## src/rtl/hamming_encoder_serial.sv

```systemverilog
// rtl/hamming_encoder_serial.sv - bit-serial Hamming(21,16) encoder
//
// Purpose: this block takes a 16-bit word and walks codeword positions 1..21,
// one position per clock. It collects 5 even-parity bits and then presents
// the 21-bit codeword. Position k of the codeword is on out_code[k-1].
// Parity bit p[j] sits at position 2^j. Data bits d[0]..d[15] fill the
// remaining positions in ascending order.
//
// Ports:
//   clk        rising-edge clock
//   rst_n      asynchronous active-low reset
//   in_data    data word to encode
//   in_valid   in_data valid
//   in_ready   encoder idle and able to accept a word
//   out_code   encoded codeword
//   out_par    parity bits p[4:0]
//   out_valid  out_code/out_par valid, held until out_ready
//   out_ready  consumer accepts the codeword
//   busy       high while positions are being walked
//   inj_pos    (HAMMING_ENC_ERR_INJ_EN only) codeword position to invert, 1..21
//
// Optional feature macro: HAMMING_ENC_ERR_INJ_EN
module hamming_encoder_serial #(
  parameter int DATA_W = 16,
  parameter int CODE_W = 21,
  parameter int PAR_W  = 5
) (
  input  logic              clk,
  input  logic              rst_n,
`ifdef HAMMING_ENC_ERR_INJ_EN
  input  logic [PAR_W-1:0]  inj_pos,
`endif
  input  logic [DATA_W-1:0] in_data,
  input  logic              in_valid,
  output logic              in_ready,
  output logic [CODE_W-1:0] out_code,
  output logic [PAR_W-1:0]  out_par,
  output logic              out_valid,
  input  logic              out_ready,
  output logic              busy
);

  typedef enum logic [1:0] {
    IDLE = 2'd0,
    CALC = 2'd1,
    DONE = 2'd2
  } state_t;

  localparam logic [PAR_W-1:0] LAST_POS = PAR_W'(CODE_W);

  state_t            state_q, state_d;
  logic [PAR_W-1:0]  pos_q;
  logic [PAR_W-1:0]  acc_q;
  logic [DATA_W-1:0] sr_q;
  logic [CODE_W-1:0] code_q;
  logic [CODE_W-1:0] code_full;
  logic [CODE_W-1:0] inj_mask;
  logic [CODE_W-1:0] out_code_q;
  logic [PAR_W-1:0]  out_par_q;
  logic              out_valid_q;
  logic              pos_is_pow2;

  // Parity positions are the powers of two. pos is never 0 while in CALC.
  assign pos_is_pow2 = ((pos_q & (pos_q - PAR_W'(1))) == '0);

  // Place the accumulated parity bits into the data-only working codeword.
  always_comb begin
    code_full     = code_q;
    code_full[0]  = acc_q[0];
    code_full[1]  = acc_q[1];
    code_full[3]  = acc_q[2];
    code_full[7]  = acc_q[3];
    code_full[15] = acc_q[4];
  end

`ifdef HAMMING_ENC_ERR_INJ_EN
  logic [PAR_W-1:0] inj_q;

  always_comb begin
    inj_mask = '0;
    if ((inj_q != '0) && (inj_q <= LAST_POS))
      inj_mask = CODE_W'(1) << (inj_q - PAR_W'(1));
  end

  always_ff @(posedge clk or negedge rst_n) begin
    if (!rst_n)
      inj_q <= '0;
    else if ((state_q == IDLE) && in_valid)
      inj_q <= inj_pos;
  end
`else
  assign inj_mask = '0;
`endif

  always_ff @(posedge clk or negedge rst_n) begin
    if (!rst_n)
      state_q <= IDLE;
    else
      state_q <= state_d;
  end

  always_comb begin
    state_d = state_q;
    case (state_q)
      IDLE: if (in_valid) state_d = CALC;
      CALC: if (pos_q == LAST_POS) state_d = DONE;
      DONE: if (out_valid_q && out_ready) state_d = IDLE;
      default: state_d = IDLE;
    endcase
  end

  always_ff @(posedge clk or negedge rst_n) begin
    if (!rst_n) begin
      pos_q       <= '0;
      acc_q       <= '0;
      sr_q        <= '0;
      code_q      <= '0;
      out_code_q  <= '0;
      out_par_q   <= '0;
      out_valid_q <= 1'b0;
    end else begin
      case (state_q)
        IDLE: begin
          if (in_valid) begin
            sr_q   <= in_data;
            acc_q  <= '0;
            code_q <= '0;
            pos_q  <= PAR_W'(1);
          end
        end
        CALC: begin
          if (pos_q != LAST_POS)
            pos_q <= pos_q + PAR_W'(1);
          if (!pos_is_pow2) begin
            code_q <= code_q | (CODE_W'(sr_q[0]) << (pos_q - PAR_W'(1)));
            sr_q   <= sr_q >> 1;
            if (sr_q[0])
              acc_q <= acc_q ^ pos_q;
          end
        end
        DONE: begin
          // The first DONE cycle registers the finished codeword. The output
          // registers then hold it stable until the consumer takes it.
          if (!out_valid_q) begin
            out_code_q  <= code_full ^ inj_mask;
            out_par_q   <= acc_q;
            out_valid_q <= 1'b1;
          end else if (out_ready) begin
            out_valid_q <= 1'b0;
          end
        end
        default: ;
      endcase
    end
  end

  assign in_ready  = (state_q == IDLE);
  assign busy      = (state_q == CALC);
  assign out_code  = out_code_q;
  assign out_par   = out_par_q;
  assign out_valid = out_valid_q;

endmodule

```

## config.mk

```make
export PLATFORM = ihp-sg13g2
export DESIGN_NAME = hamming_encoder_serial
export DESIGN_NICKNAME = d
export VERILOG_FILES = /design/src/rtl/hamming_encoder_serial.sv
export SDC_FILE = /design/constraint.sdc
export NUM_CORES = 1
export LEC_CHECK = 0
export BUFFER_PORTS_ARGS = -buffer_cell sg13g2_buf_2
export CAP_MARGIN = 10
export CORE_ASPECT_RATIO = 0.9
export CORE_MARGIN = 20
export CORE_UTILIZATION = 61
export CTS_BUF_LIST = sg13g2_buf_16
export DETAILED_ROUTE_END_ITERATION = 10
export HOLD_SLACK_MARGIN = 0.08
export PLACE_DENSITY = 0.9
export RECOVER_POWER = 25
export SYNTH_ARGS = -nofsm -noshare
export SYNTH_HDL_FRONTEND = slang
export SYNTH_SLANG_ARGS = --single-unit
```

## constraint.sdc

```tcl
create_clock -name clk -period 3 [get_ports clk]
set_input_delay 0.9 -clock clk [delete_from_list [all_inputs] [get_ports clk]]
set_output_delay 0.9 -clock clk [all_outputs]
set_load 0.005 [all_outputs]
```

## ihp-sg13g2_excerpts/config.mk

```make
# Excerpt of ihp-sg13g2/config.mk
# A value set with ?= is a default, which the design's own settings replace.
export DONT_USE_CELLS += \
sg13g2_lgcp_1 \
sg13g2_sighold \
sg13g2_slgcp_1 \
sg13g2_dfrbp_2
export MIN_ROUTING_LAYER    ?= Metal2
export MAX_ROUTING_LAYER    ?= Metal5
```

## ihp-sg13g2_excerpts/tech.lef

```lef
# Excerpt of ihp-sg13g2/lef/sg13g2_tech.lef
LAYER Metal2
  TYPE ROUTING ;
  DIRECTION VERTICAL ;
  PITCH 0.48 ;
  WIDTH 0.20 ;
END Metal2
LAYER Metal3
  TYPE ROUTING ;
  DIRECTION HORIZONTAL ;
  PITCH 0.42 ;
  WIDTH 0.20 ;
END Metal3
LAYER Metal4
  TYPE ROUTING ;
  DIRECTION VERTICAL ;
  PITCH 0.48 ;
  WIDTH 0.20 ;
END Metal4
LAYER Metal5
  TYPE ROUTING ;
  DIRECTION HORIZONTAL ;
  PITCH 0.42 ;
  WIDTH 0.20 ;
END Metal5
# Excerpt of ihp-sg13g2/lef/sg13g2_stdcell.lef
SITE CoreSite
  CLASS CORE ;
  SIZE 0.48 BY 3.78 ;
END CoreSite
```

## ihp-sg13g2_excerpts/setRC.tcl

```tcl
# Excerpt of ihp-sg13g2/setRC.tcl
# kohm/um and pF/um, for estimates until the routed wires are extracted.
set_layer_rc -layer Metal2 -resistance 2.53519E-03 -capacitance 1.69121E-04
set_layer_rc -layer Metal3 -resistance 1.54329E-03 -capacitance 1.82832E-04
set_layer_rc -layer Metal4 -resistance 6.31424E-04 -capacitance 1.66454E-04
set_layer_rc -layer Metal5 -resistance 6.84051E-04 -capacitance 8.57431E-05
set_wire_rc -signal -resistance 2.07259E-03 -capacitance 1.73072E-04
set_wire_rc -clock -resistance 2.48603E-03 -capacitance 1.44812E-04
```

## ihp-sg13g2_excerpts/cells.lib

```liberty
/* Parts of the Liberty data used for synthesis and timing (excerpt, values as in the source).
   Cells: for some kinds of gate, the type with the most instances after synthesis of run 1. Some
   cells of the worst setup path after synthesis of run 1 are included. Some of that path's arcs
   have their delay table, with only the index points near the path's slews and loads. Of an arc's
   conditions, only those that set its delay on the path are kept. Other cells, attributes and
   tables are omitted. */
/* ihp-sg13g2/lib/sg13g2_stdcell_typ_1p20V_25C.lib */
library (sg13g2_stdcell_typ_1p20V_25C) {
  delay_model : table_lookup;
  capacitive_load_unit (1,pf);
  leakage_power_unit : "1pW";
  time_unit : "1ns";
  voltage_unit : "1V";
  input_threshold_pct_fall : 50;
  input_threshold_pct_rise : 50;
  nom_temperature : 25;
  nom_voltage : 1.2;
  output_threshold_pct_fall : 50;
  output_threshold_pct_rise : 50;
  slew_lower_threshold_pct_fall : 20;
  slew_lower_threshold_pct_rise : 20;
  slew_upper_threshold_pct_fall : 80;
  slew_upper_threshold_pct_rise : 80;
  operating_conditions (sg13g2_stdcell_typ_1p20V_25C) {
    process : 1;
    temperature : 25;
    voltage : 1.2;
  }
  lu_table_template (TIMING_DELAY_7x7ds1) {
    variable_1 : input_net_transition;
    variable_2 : total_output_net_capacitance;
  }
  cell (sg13g2_a21oi_1) {
    area : 9.072;
    cell_leakage_power : 114.477;
    pin (Y) {
      direction : "output";
      function : "!((A1*A2)+B1)";
      max_capacitance : 0.3;
    }
    pin (A1) {
      direction : "input";
      capacitance : 0.00301392;
      rise_capacitance : 0.00298592;
      fall_capacitance : 0.00304192;
    }
    pin (A2) {
      direction : "input";
      capacitance : 0.00304949;
      rise_capacitance : 0.00309582;
      fall_capacitance : 0.00300316;
    }
    pin (B1) {
      direction : "input";
      capacitance : 0.00287829;
      rise_capacitance : 0.0029488;
      fall_capacitance : 0.00280779;
    }
  }
  cell (sg13g2_a221oi_1) {
    area : 14.5152;
    pin (Y) {
      direction : "output";
      function : "!((A1*A2)+(B1*B2)+C1)";
      max_capacitance : 0.3;
      timing () {
        related_pin : "A2";
        timing_sense : negative_unate;
        timing_type : combinational;
        when : "(A1 * B1 * !B2 * !C1)";
        cell_rise (TIMING_DELAY_7x7ds1) {
          index_1 ("0.0186, 0.0966");
          index_2 ("0.001, 0.0234");
          values ( \
            "0.118621, 0.318279", \
            "0.148888, 0.349803" \
          );
        }
      }
    }
    pin (A1) {
      direction : "input";
      capacitance : 0.00296655;
      rise_capacitance : 0.00294125;
      fall_capacitance : 0.00299185;
    }
    pin (A2) {
      direction : "input";
      capacitance : 0.00300247;
      rise_capacitance : 0.00305076;
      fall_capacitance : 0.00295419;
    }
    pin (B1) {
      direction : "input";
      capacitance : 0.00292453;
      rise_capacitance : 0.00291621;
      fall_capacitance : 0.00293285;
    }
    pin (B2) {
      direction : "input";
      capacitance : 0.00302059;
      rise_capacitance : 0.00308525;
      fall_capacitance : 0.00295594;
    }
    pin (C1) {
      direction : "input";
      capacitance : 0.0028559;
      rise_capacitance : 0.00293337;
      fall_capacitance : 0.00277843;
    }
  }
  cell (sg13g2_and2_1) {
    area : 9.072;
    pin (X) {
      direction : "output";
      function : "(A*B)";
      max_capacitance : 0.3;
      timing () {
        related_pin : "A";
        timing_sense : positive_unate;
        timing_type : combinational;
        cell_rise (TIMING_DELAY_7x7ds1) {
          index_1 ("0.0186, 0.0966");
          index_2 ("0.001, 0.0234, 0.039");
          values ( \
            "0.0662975, 0.135082, 0.178785", \
            "0.0984872, 0.168245, 0.211872" \
          );
        }
      }
    }
    pin (A) {
      direction : "input";
      capacitance : 0.00254256;
      rise_capacitance : 0.00254437;
      fall_capacitance : 0.00254074;
    }
    pin (B) {
      direction : "input";
      capacitance : 0.00253612;
      rise_capacitance : 0.0025895;
      fall_capacitance : 0.00248274;
    }
  }
  cell (sg13g2_buf_1) {
    area : 7.2576;
    cell_leakage_power : 110.317;
    pin (X) {
      direction : "output";
      function : "A";
      max_capacitance : 0.3;
    }
    pin (A) {
      direction : "input";
      capacitance : 0.00226339;
      rise_capacitance : 0.00229273;
      fall_capacitance : 0.00223405;
    }
  }
  cell (sg13g2_buf_4) {
    area : 14.5152;
    pin (X) {
      direction : "output";
      function : "A";
      max_capacitance : 1.2;
      timing () {
        related_pin : "A";
        timing_sense : positive_unate;
        timing_type : combinational;
        cell_rise (TIMING_DELAY_7x7ds1) {
          index_1 ("0.0186, 0.0966");
          index_2 ("0.001, 0.0936, 0.156");
          values ( \
            "0.0708627, 0.146472, 0.190494", \
            "0.112562, 0.189354, 0.233147" \
          );
        }
      }
    }
    pin (A) {
      direction : "input";
      capacitance : 0.00370215;
      rise_capacitance : 0.0038592;
      fall_capacitance : 0.00354511;
    }
  }
  cell (sg13g2_dfrbpq_1) {
    area : 48.9888;
    cell_leakage_power : 510.516;
    pin (Q) {
      direction : "output";
      function : "IQ";
      max_capacitance : 0.3;
    }
    pin (CLK) {
      direction : "input";
      capacitance : 0.00276968;
      rise_capacitance : 0.00296935;
      fall_capacitance : 0.00253673;
    }
    pin (D) {
      direction : "input";
      capacitance : 0.00141962;
      rise_capacitance : 0.00140953;
      fall_capacitance : 0.00142972;
    }
    pin (RESET_B) {
      direction : "input";
      capacitance : 0.00508666;
      rise_capacitance : 0.00509659;
      fall_capacitance : 0.00507838;
    }
    ff (IQ,IQN) {
      clear : "RESET_B'";
      clocked_on : "CLK";
      next_state : "D";
    }
  }
  cell (sg13g2_mux2_1) {
    area : 18.144;
    cell_leakage_power : 246.339;
    pin (X) {
      direction : "output";
      function : "(!S*A0)+(S*A1)";
      max_capacitance : 0.3;
    }
    pin (A0) {
      direction : "input";
      capacitance : 0.00278055;
      rise_capacitance : 0.00282301;
      fall_capacitance : 0.00273808;
    }
    pin (A1) {
      direction : "input";
      capacitance : 0.00288461;
      rise_capacitance : 0.0029269;
      fall_capacitance : 0.00284232;
    }
    pin (S) {
      direction : "input";
      capacitance : 0.00505031;
      rise_capacitance : 0.00509659;
      fall_capacitance : 0.00500403;
    }
  }
  cell (sg13g2_nor2_1) {
    area : 7.2576;
    cell_leakage_power : 82.9235;
    pin (Y) {
      direction : "output";
      function : "!(A+B)";
      max_capacitance : 0.3;
      timing () {
        related_pin : "B";
        timing_sense : negative_unate;
        timing_type : combinational;
        cell_fall (TIMING_DELAY_7x7ds1) {
          index_1 ("0.0186, 0.0966");
          index_2 ("0.001, 0.0234");
          values ( \
            "0.0219387, 0.0737406", \
            "0.0431965, 0.119781" \
          );
        }
      }
    }
    pin (A) {
      direction : "input";
      capacitance : 0.00304068;
      rise_capacitance : 0.00301218;
      fall_capacitance : 0.00306918;
    }
    pin (B) {
      direction : "input";
      capacitance : 0.00291906;
      rise_capacitance : 0.00299277;
      fall_capacitance : 0.00284534;
    }
  }
}
```

Yosys cells after proc, flatten, opt, wreduce, memory -nomap -nowiden --
Index checks and enable logic that the tools add are counted. W data, S select, Z words.
Word-level totals: bits of input ports 20, output and inout port bits 29, bits in latches 0, memories kept 0, logic and storage cells 53, ROM bits 0, RAM bits 0, bits in registers 76
Operators by class: shifts and indexed selects 1, order comparisons 0, equal/unequal tests 10, multipliers 0, bitwise logic cells 4, multiplexer cells 19, add/subtract/negate cells 2, reductions and logical operators 9, divide/modulo/power cells 0
Operators by type and width (count):
- $mux W21 | 2
- $pmux W21 S2 | 1
- $mux W16 | 2
- $pmux W16 S2 | 1
- $mux W5 | 5
- $or A21 B21 Y21 | 1
- $shl A1 B5 Y21 | 1
- $pmux W5 S2 | 2
- $reduce_and A3 Y1 | 3
- $mux W2 | 3
- $ne A2 B1 Y1 const B | 3
- $ne A2 B2 Y1 const B | 3
- $pmux W2 S3 | 1
- $add A5 B1 Y5 const B | 1
- $and A5 B5 Y5 | 1
- $eq A5 B5 Y1 const B | 1
- $logic_not A5 Y1 | 1
- $ne A5 B5 Y1 const B | 1
- $sub A5 B1 Y5 const B | 1
- $xor A5 B5 Y5 | 1
- $reduce_and A4 Y1 | 1
- $eq A2 B1 Y1 const B | 1
- $eq A2 B2 Y1 const B | 1
- $logic_not A2 Y1 | 1
- 5 further kinds | 6

Logic depth before layout (Yosys ltp) --
Gate-level depths: netlist of run 1.
word-level depth 5, depth in mapped cells 7

Least setup slack after synthesis of run 1 --
No wires, ideal clock.
path kind input to register, start point input in_valid, end point register sr_q[10], required time 2.861 ns, stages 5, setup slack 1.522 ns, arrival 1.339 ns, library setup time 0.139 ns, cell sequence and2_1 > buf_4 > buf_4 > nor2_1 > a221oi_1
On the way: longest elaborated chain between the ends 2
RTL lines:
- start: declaration | RTL line 34 | input logic in_valid,
- $ne A2 B2 Y1 (no line)
- $reduce_and A3 Y1 (no line)
- end signal: assignment | RTL line 125 | sr_q <= in_data;
- end signal: assignment | RTL line 136 | sr_q <= sr_q >> 1;
- end: declaration | RTL line 54 | logic [DATA_W-1:0] sr_q;
Every way passes these cells. A chain may end at the register's enable or synchronous reset.

Worst setup path after layout of run 1 --
start point register state_q[0], end point output in_ready
On the way: longest elaborated chain between the ends 1
RTL lines:
- start: declaration | RTL line 51 | state_t state_q, state_d;
- start signal: assignment | RTL line 99 | state_q <= state_d;
- $logic_not A2 Y1 | RTL line 157 | assign in_ready = (state_q == IDLE);
- end: declaration | RTL line 35 | output logic in_ready,
Every way passes these cells.

Cells and area after synthesis of run 1, for the excerpt's cell types --
Cells by type:
- dfrbpq_1 | count 66, area of all instances 3233.3 um2
- nor2_1 | count 47, area of all instances 341.1 um2
- mux2_1 | count 25, area of all instances 453.6 um2
- a21oi_1 | count 18, area of all instances 163.3 um2
- buf_1 | count 16, area of all instances 116.1 um2
- a221oi_1 | count 15, area of all instances 217.7 um2
- buf_4 | count 7, area of all instances 101.6 um2
- and2_1 | count 6, area of all instances 54.4 um2
- other types (18) | count 104, area of all instances 1017.9 um2
- all cells | count 304, area of all instances 5699.0 um2

Cell delays on the worst setup path before layout of run 1 --
No wires, ideal clock.
Launch: path kind input to register, input arrival 0.9000 ns
Arcs:
- and2_1 | timing arc A to X, edges rise to rise, slew at the input 0.0000 ns, load 0.0039 pF, cell delay 0.0674 ns
- buf_4 | timing arc A to X, edges rise to rise, slew at the input 0.0324 ns, load 0.0305 pF, cell delay 0.1023 ns
- buf_4 | timing arc A to X, edges rise to rise, slew at the input 0.0475 ns, load 0.0299 pF, cell delay 0.1101 ns
- nor2_1 | timing arc B to Y, edges rise to fall, slew at the input 0.0475 ns, load 0.0030 pF, cell delay 0.0352 ns
- a221oi_1 | timing arc A2 to Y, edges fall to rise, slew at the input 0.0238 ns, load 0.0014 pF, cell delay 0.1243 ns
At the end point: arrival 1.3392 ns, required time 2.8610 ns, setup slack 1.5218 ns

==> results of run 1 <==
how the worst max path moves through the flow:
| stage | end |
|---|---|
| after global placement | sr_q[7]$_DFFE_PN0P_ |
| final | in_ready |
| after detailed placement | sr_q[6]$_DFFE_PN0P_ |
| after floorplan | sr_q[10]$_DFFE_PN0P_ |
| after global routing | busy |
| after CTS | in_ready |
layer usage:
metal	up-vias	part of all wire (%)	track usage [%]
Metal5	-	0.0090	0
Metal3	119	42	12.0
Metal2	1188	52	22.6
Metal4	2	6.3	0.197
Metal1	1291	-	-
registers in the layout, summed over array words and instances (netlist names):
| name | flops |
|---|---|
| acc_q | 5 |
| code_q | 16 |
| out_code | 21 |
| out_valid | 1 |
| pos_q | 5 |
| sr_q | 16 |
| state_q | 2 |
layout make-up:
cell class	count	area share [%]
multi-input combinational	197	30.0
clock inverter	14	1.10
sequential	66	46.7
inverter	11	0.864
timing repair buffer	86	10.2
clock buffer	17	11.1
cells by family after synthesis:
| family | count (synthesis) | share of synthesized area (%) |
|---|---|---|
| buffers and inverters | 41 | 6.75 |
| and+or+nand+nor | 125 | 19.4 |
| AOI/OAI and AO/OA | 47 | 9.14 |
| muxes | 25 | 7.96 |
| DFF | 66 | 56.7 |
report_power, final:
| group | total [mW] | internal, mW | switching [mW] |
|---|---|---|---|
| Combinational | 0.836 | 0.321 | 0.515 |
| Clock | 1.15 | 0.829 | 0.317 |
| Sequential | 1.69 | 1.57 | 0.125 |
per-stage QoR:
step | cells | power (mW) | hold slack (ns) | setup WS (ns) | utilization [%]
2_1_floorplan | 304 | 2.31 | 0.262 | 1.52 | -
4_1_cts | 391 | 3.68 | 0.282 | 1.23 | 78.7
6_report | 391 | 3.68 | 0.281 | 1.23 | 78.7
3_5_place_dp | 360 | 2.49 | 0.275 | 1.15 | 69.1
3_3_place_gp | 360 | 2.44 | 0.274 | 1.20 | 69.1
5_1_grt | 391 | 3.84 | 0.286 | 1.11 | 78.7
layout by cell type, fill, tap and decap left out, types with 4 or more instances in the layout:
master     n
buf_1     40
a221oi_1  15
dfrbpq_1  66
buf_2     46
nor4_1    21
inv_1     25
mux2_1    25
a21oi_1   18
nor3_1    25
and2_1     6
nor2_1    47
buf_16    17
nand2_1    8
o21ai_1   11
nand2b_1   4
worst max-delay path, cell delays in order (launching register included):
cell	delay (ns)
dfrbpq_1	0.23
buf_1	0.15
nor2_1	0.15
buf_2	0.12
==> flow_metrics.env, run 1 <==
export IMPL_n_antenna_cell=0
export IMPL_ys_flop_type="dfrbpq_1"
export IMPL_hold_viol_final=0
export IMPL_startpoint="state_q[0]$_DFFE_PN0P_"
export IMPL_syn_area_sq_mm=0.00570
export IMPL_yosysMostFrequentCell="dfrbpq_1"
export IMPL_ys_types=26
export IMPL_viasPerCell=6.65
export IMPL_antenna_found_initial=0
export IMPL_grt_max_degree=17
export IMPL_tightest_slew_ns=0.501
export IMPL_setup_viol=0
export IMPL_dp_hpwl_mm=7.79
export IMPL_rsz0062_at_grt="no"
export IMPL_synth_area_leaders="dfrbpq_1 57%, mux2_1 8.0%, nor2_1 6.0%"
export IMPL_cts_setup_buffers=0
export IMPL_post_route_cell_area_sq_mm=0.00693
export IMPL_holdPathStages=2
export IMPL_dieArea_sq_mm=0.0187
export IMPL_insertion_delay_ns=0.22
export IMPL_min_period_over_period_pct=59.0
export IMPL_fin_nets=399
export IMPL_wl_mm=11.1
export IMPL_io_buffers=48
export IMPL_firstDrtPassIters=4
export IMPL_numCtsBuffers=17
export IMPL_syn_avg_cell_area_sq_um=18.7
export IMPL_tns_ns=0
export IMPL_status="finished with violations"
export IMPL_metal4_length_um=705
export IMPL_cts_sinks=66
export IMPL_cts_max_level=4
export IMPL_r2r_setup_slack_ns=1.28
export IMPL_die_x_um=142
export IMPL_gr_total_overflow=0
export IMPL_cap_violations=0
export IMPL_taps=0
export IMPL_fin_worst_skew_ns=0.0281
export IMPL_multi_input_area_sq_mm=0.00208
export IMPL_gp_congestion=0.494
export IMPL_initial_core_util_pct=64.7
export IMPL_end_kind="output port"
export IMPL_power_density_mw_per_mm2=530
export IMPL_hold_start="code_q[14]$_DFFE_PN0P_"
export IMPL_wire_per_inst_um=28.4
export IMPL_reg2reg_depth=6
export IMPL_min_period_ns=1.77
export IMPL_die_h_um=132
export IMPL_cts_tree="built"
export IMPL_clk_pin_slew_worst_paths_ns=0.02
export IMPL_violations="max-fanout violations"
export IMPL_min_to="code_q[14]$_DFFE_PN0P_"
export IMPL_ios=49
export IMPL_syn_to_final_growth_pct=21.6
export IMPL_drt_iter0_drc=187
export IMPL_r2r_end="out_code[6]$_DFFE_PN0P_"
export IMPL_ant_nets=0
export IMPL_dpl_instance_area_sq_mm=0.00609
export IMPL_synthCells=304
export IMPL_p_leak_nw=178
export IMPL_cts_buffer_depth=2
export IMPL_critical_path_max_fanout=7
export IMPL_synth_top_area_cell="dfrbpq_1"
export IMPL_drv_fanout=1
export IMPL_cts_resized=0
export IMPL_max_freq_mhz=565
export IMPL_rows=23
export IMPL_ir_drop_uv=3090
export IMPL_synth_top_area_share_pct=56.7
export IMPL_vias=2600
export IMPL_rr_startpoint="state_q[0]$_DFFE_PN0P_"
export IMPL_synth_seq_cells=66
export IMPL_critPathKind="register to output port"
export IMPL_cts_hold_buf=0
export IMPL_drc=0
export IMPL_final_layout_size_suffix_gt1_share_pct=16.9
export IMPL_worstHoldPathType="register to register"
export IMPL_yosysSeqAreaShare_pct=56.7
export IMPL_start_kind="register"
export IMPL_nFillCells=320
export IMPL_grt_pass1_wl_mm=17.3
export IMPL_grt_pass1_vias=2569
export IMPL_cp_data_required_time_ns=2.10
export IMPL_metal2Wirelength_mm=5.76
export IMPL_ys_warn_count=1
export IMPL_wl_metal3_mm=4.64
export IMPL_yosys_top_cells_count="66 x dfrbpq_1, 47 x nor2_1, 25 x mux2_1, 25 x nor3_1, 21 x nor4_1"
export IMPL_relSlewSlack_pct=80.0
export IMPL_track_usage_pct=8.39
export IMPL_clockRootBuffer="buf_16"
export IMPL_slew_violations=0
export IMPL_core_area_sq_mm=0.00881
export IMPL_syn_num_nets=324
export IMPL_arrival_ns=0.87
export IMPL_regArea_sq_mm=0.00323
No activity file was read; power rests on OpenSTA's default activity.
==> inputs of run 2 (changes only) <==
- CORE_UTILIZATION: 61 -> 51
- PLACE_DENSITY: 0.9 -> 0.8
- clock period: 3 -> 1.5 ns (I/O delays scaled with it)
==> flow_metrics.env, run 2 (same netlist as run 1, synthesis figures left out) <==
export IMPL_tightest_slew_ns=0.314
export IMPL_drt_iter0_drc=145
export IMPL_fin_worst_skew_ns=0.00497
export IMPL_drc=0
export IMPL_grt_max_degree=17
export IMPL_cts_tree="built"
export IMPL_cts_buffer_depth=2
export IMPL_power_density_mw_per_mm2=1040
export IMPL_grt_pass1_vias=2602
export IMPL_wl_mm=10.0
export IMPL_ant_nets=0
export IMPL_min_period_ns=1.36
export IMPL_slew_violations=0
export IMPL_cap_violations=0
export IMPL_grt_pass1_wl_mm=16.2
export IMPL_n_antenna_cell=0
export IMPL_track_usage_pct=6.71
export IMPL_arrival_ns=0.91
export IMPL_io_buffers=48
export IMPL_critPathKind="register to output port"
export IMPL_hold_viol_final=0
export IMPL_insertion_delay_ns=0.21
export IMPL_cts_resized=0
export IMPL_viasPerCell=6.33
export IMPL_place_inst=367
export IMPL_gp_congestion=0.495
export IMPL_firstDrtPassIters=4
export IMPL_cp_data_required_time_ns=1.05
export IMPL_cp_slowest_stage_delay_ns=0.24
export IMPL_clockRootBuffer="buf_16"
export IMPL_dieArea_sq_mm=0.0212
export IMPL_final_common_cell="dfrbpq_1"
export IMPL_gr_total_overflow=0
export IMPL_start_kind="register"
export IMPL_ios=49
export IMPL_worst_slack_ns=0.143
export IMPL_critical_path_max_fanout=8
export IMPL_violations="max-fanout violations"
export IMPL_setup_viol=0
export IMPL_core_area_sq_mm=0.0105
export IMPL_worstHoldPathType="register to register"
export IMPL_end_kind="output port"
export IMPL_min_period_over_period_pct=90.5
export IMPL_relSlewSlack_pct=87.5
export IMPL_fin_hold_ws_ns=0.281
export IMPL_die_x_um=151
export IMPL_final_core_util_pct=66.7
export IMPL_cts_setup_buffers=0
export IMPL_final_cell_count_no_fill=398
export IMPL_status="finished with violations"
export IMPL_fin_nets=406
export IMPL_slowest_stage="dfrbpq_1"
export IMPL_vias=2518
export IMPL_cts_hold_buf=0
export IMPL_clk_pin_slew_worst_paths_ns=0.02
export IMPL_dp_hpwl_mm=7.64
export IMPL_die_h_um=140
export IMPL_wire_per_inst_um=25.2
export IMPL_syn_to_final_growth_pct=22.7
export IMPL_antenna_found_initial=0
export IMPL_initial_core_util_pct=54.4
export IMPL_dpl_instance_area_sq_mm=0.00616
export IMPL_largest_reg_flops=21
export IMPL_taps=0
export IMPL_rsz0062_at_grt="no"
export IMPL_place_ws_ns=0.238
export IMPL_numCtsBuffers=17
export IMPL_final_cell_mix="66 x dfrbpq_1, 52 x buf_2, 47 x nor2_1"
export IMPL_rows=25
export IMPL_final_layout_size_suffix_gt1_share_pct=18.1
export IMPL_p_leak_nw=269
export IMPL_post_route_cell_area_sq_mm=0.00699
export IMPL_max_freq_mhz=737
export IMPL_drv_fanout=1
export IMPL_cts_max_level=4
export IMPL_crit_chain="nand2b_1, buf_1, inv_1, buf_2"
export IMPL_tns_ns=0
export IMPL_cts_sinks=66
export IMPL_p_total_mw=7.26
export IMPL_ir_drop_uv=10200
[run 2: cell type report]
cell class | count | area (sq um)
sequential | 66 | 3230
inverter | 11 | 59.9
timing repair buffer | 93 | 769
clock inverter | 14 | 76.2
fill | 489 | 3490
multi-input combinational | 197 | 2080
clock buffer | 17 | 771
[run 2: final timing paths]
kind,startpoint,endpoint,slack [ns],cells after the start
worst max-delay path,state_q[1]$_DFFE_PN0P_,busy,0.14,4
worst min-delay path,code_q[14]$_DFFE_PN0P_,code_q[14]$_DFFE_PN0P_,0.28,2
worst max register to register,pos_q[4]$_DFFE_PN0P_,sr_q[11]$_DFFE_PN0P_,0.22,5
worst min register to register,code_q[14]$_DFFE_PN0P_,code_q[14]$_DFFE_PN0P_,0.28,2
max in group asynchronous,rst_n,sr_q[6]$_DFFE_PN0P_,0.45,3
min in group asynchronous,rst_n,out_code[15]$_DFFE_PN0P_,0.56,1
[run 2: metal layers]
metal | GRT usage, % | up-vias | routed length [um] | share of wire, %
Metal1 | - | 1313 | - | -
Metal2 | 17.0 | 1144 | 5180 | 52
Metal3 | 10.7 | 61 | 4560 | 45
Metal4 | 0 | 0 | 289 | 2.9
Metal5 | 0 | - | 0 | 0
[run 2: worst max-delay path, delay by kind of cell, from the launching register on]
kind          cells  cell delay [ns]
buf+inv           3             0.34
flops             1             0.24
simple gates      1             0.11
[run 2: power by group]
| part | switching (mW) | total [mW] | internal, mW |
|---|---|---|---|
| sequential | 0.216 | 3.35 | 3.14 |
| clock | 0.625 | 2.28 | 1.66 |
| combinational | 0.964 | 1.63 | 0.665 |
| total | 1.81 | 7.26 | 5.46 |
==> inputs of run 3 (changes only) <==
- ABC_AREA: unset -> 1
- CORE_UTILIZATION: 51 -> 49
- CTS_BUF_LIST: sg13g2_buf_16 -> sg13g2_buf_2 sg13g2_buf_4 sg13g2_buf_8
- PLACE_DENSITY: 0.8 -> 0.78
==> flow_metrics.env, run 3 <==
export IMPL_status="finished with violations"
export IMPL_violations="max-fanout violations"
export IMPL_gp_congestion=0.516
export IMPL_yosysSeqAreaShare_pct=57.0
export IMPL_wl_metal3_mm=4.27
export IMPL_grt_pass1_vias=2548
export IMPL_ios=49
export IMPL_grt_pass1_wl_mm=15.3
export IMPL_clockPowerShare_pct=20.7
export IMPL_use_metal2_pct=15.3
export IMPL_synth_area_leaders="dfrbpq_1 57%, nand2_1 8.2%, o21ai_1 6.9%"
export IMPL_largest_reg_flops=21
export IMPL_numCtsBuffers=17
export IMPL_io_buffers=48
export IMPL_multi_input_area_sq_mm=0.00194
export IMPL_yosysMostFrequentCell="dfrbpq_1"
export IMPL_antenna_found_initial=0
export IMPL_holdPathStages=2
export IMPL_fin_worst_skew_ns=0.0114
export IMPL_final_common_cell="dfrbpq_1"
export IMPL_synth_seq_cells=66
export IMPL_nFillCells=616
export IMPL_cts_tree="built"
export IMPL_synth_top_area_share_pct=57.0
export IMPL_cts_buffer_depth=2
export IMPL_clockRootBuffer="buf_4"
export IMPL_min_period_ns=1.34
export IMPL_p_total_mw=6.42
export IMPL_cell_internal_pwr_mw=4.71
export IMPL_taps=0
export IMPL_synth_top_area_cell="dfrbpq_1"
export IMPL_critical_path_max_fanout=7
export IMPL_ant_nets=0
export IMPL_gr_total_overflow=0
export IMPL_die_h_um=142
export IMPL_gr_max_usage_layer="Metal2"
export IMPL_syn_avg_cell_area_sq_um=15.9
export IMPL_cap_violations=0
export IMPL_firstDrtPassIters=4
export IMPL_relSlewSlack_pct=89.7
export IMPL_tightest_slew_ns=0.258
export IMPL_final_cell_mix="66 x dfrbpq_1, 64 x nand2_1, 59 x inv_1"
export IMPL_cts_hold_buf=0
export IMPL_wire_per_inst_um=20.7
export IMPL_fin_nets=462
export IMPL_hold_viol_final=0
export IMPL_n_antenna_cell=0
export IMPL_metal4_length_um=272
export IMPL_switching_share_pct=26.7
export IMPL_ys_flop_type="dfrbpq_1"
export IMPL_viasPerCell=5.51
export IMPL_reg2reg_depth=9
export IMPL_drv_fanout=1
export IMPL_tns_ns=0
export IMPL_critPathKind="register to output port"
export IMPL_power_density_mw_per_mm2=968
export IMPL_setup_viol=0
export IMPL_core_area_sq_mm=0.0111
export IMPL_ir_drop_uv=15000
export IMPL_metal2Wirelength_mm=4.85
export IMPL_arrival_ns=0.89
export IMPL_final_layout_size_suffix_gt1_share_pct=18.1
export IMPL_initial_core_util_pct=51.0
export IMPL_power_frac_comb_pct=26.0
export IMPL_drc=0
export IMPL_slew_violations=0
export IMPL_dp_hpwl_mm=7.25
export IMPL_end_kind="output port"
export IMPL_clk_pin_slew_worst_paths_ns=0.03
export IMPL_regArea_sq_mm=0.00323
export IMPL_syn_to_final_growth_pct=16.9
export IMPL_p_switching_mw=1.71
export IMPL_insertion_delay_ns=0.34
export IMPL_vias=2501
export IMPL_start_kind="register"
export IMPL_grt_max_degree=17
export IMPL_cts_max_level=4
export IMPL_min_period_over_period_pct=89.2
export IMPL_die_x_um=153
export IMPL_dieArea_sq_mm=0.0218
export IMPL_r2r_setup_slack_ns=0.19
export IMPL_yosys_top_cells_count="66 x dfrbpq_1, 64 x nand2_1, 45 x inv_1, 43 x o21ai_1, 41 x a21oi_1"
export IMPL_syn_num_nets=376
export IMPL_cts_sinks=66
export IMPL_grt_use_metal3_pct=10.1
export IMPL_drt_iter0_drc=129
export IMPL_wl_mm=9.39
export IMPL_seqPwrFrac_pct=53.3
export IMPL_synthCells=356
export IMPL_track_usage_pct=6.20
export IMPL_ys_warn_count=1
export IMPL_max_freq_mhz=748
export IMPL_fin_hold_ws_ns=0.286
export IMPL_grt_metal4_usage_pct=0.0648
export IMPL_worstHoldPathType="register to register"
export IMPL_final_core_util_pct=59.6
export IMPL_cp_data_required_time_ns=1.05
export IMPL_syn_area_sq_mm=0.00568
export IMPL_p_leak_nw=316
export IMPL_rows=26
export IMPL_ys_types=22
export IMPL_rsz0062_at_grt="no"
run 3: power groups by stage:
stage	Sequential, mW	Combinational, mW	Clock (mW)
finish	3.43	1.67	1.33
detailed placement	3.45	1.66	0
global route	3.47	1.89	1.43
CTS	3.43	1.67	1.36
global placement	3.43	1.62	0
floorplan	3.41	1.19	0
run 3: what timing repair did:
action | 4_1_cts | 5_1_grt
resized for setup | 0 | 1
setup buffers | 0 | 2
endpoints found under the setup margin | 0 | 1
run 3: kinds of logic after synthesis:
kind of cell,after synthesis,share of synthesized area (%)
buffers and inverters,67,8.79
AOI/OAI and AO/OA,85,13.7
muxes,5,1.60
DFF,66,57.0
and+or+nand+nor,133,19.0
run 3: stage by stage:
step	instance area [sq um]	setup WS, ns	instances
after floorplan	5680	0.465	356
final	6640	0.163	454
after detailed placement	6170	0.230	421
after global routing	6640	0.0727	454
after global placement	6170	0.260	421
after CTS	6640	0.0330	452
run 3: worst max-delay path: stages, from the launching register on:
cell	delay, ns
dfrbpq_1	0.20
inv_1	0.05
nor2_2	0.09
buf_4	0.13
buf_2	0.08
run 3: layout make-up:
cell class / count / share of cell area (%)
flip-flops and latches: 66 / 48.7
multi-input cells: 223 / 29.3
repair buffers: 87 / 11.0
clock buffers: 17 / 5.91
inverters: 47 / 3.96
clock inverters: 14 / 1.15
run 3: worst paths after layout:
kind                                     startpoint                  endpoint
min in group asynchronous                     rst_n    code_q[19]$_DFFE_PN0P_
hold reg to reg            out_code[11]$_DFFE_PN0P_  out_code[11]$_DFFE_PN0P_
hold / removal             out_code[11]$_DFFE_PN0P_  out_code[11]$_DFFE_PN0P_
max in group asynchronous                     rst_n      sr_q[15]$_DFFE_PN0P_
setup / recovery             state_q[0]$_DFFE_PN0P_                      busy
setup reg to reg               pos_q[0]$_DFFE_PN0P_       sr_q[7]$_DFFE_PN0P_
run 3: routing by layer:
metal   vias to the layer above  part of all wire, %
Metal1                     1380                    -
Metal5                        -                    0
Metal2                     1061                   52
Metal3                       60                   46
Metal4                        0                  2.9
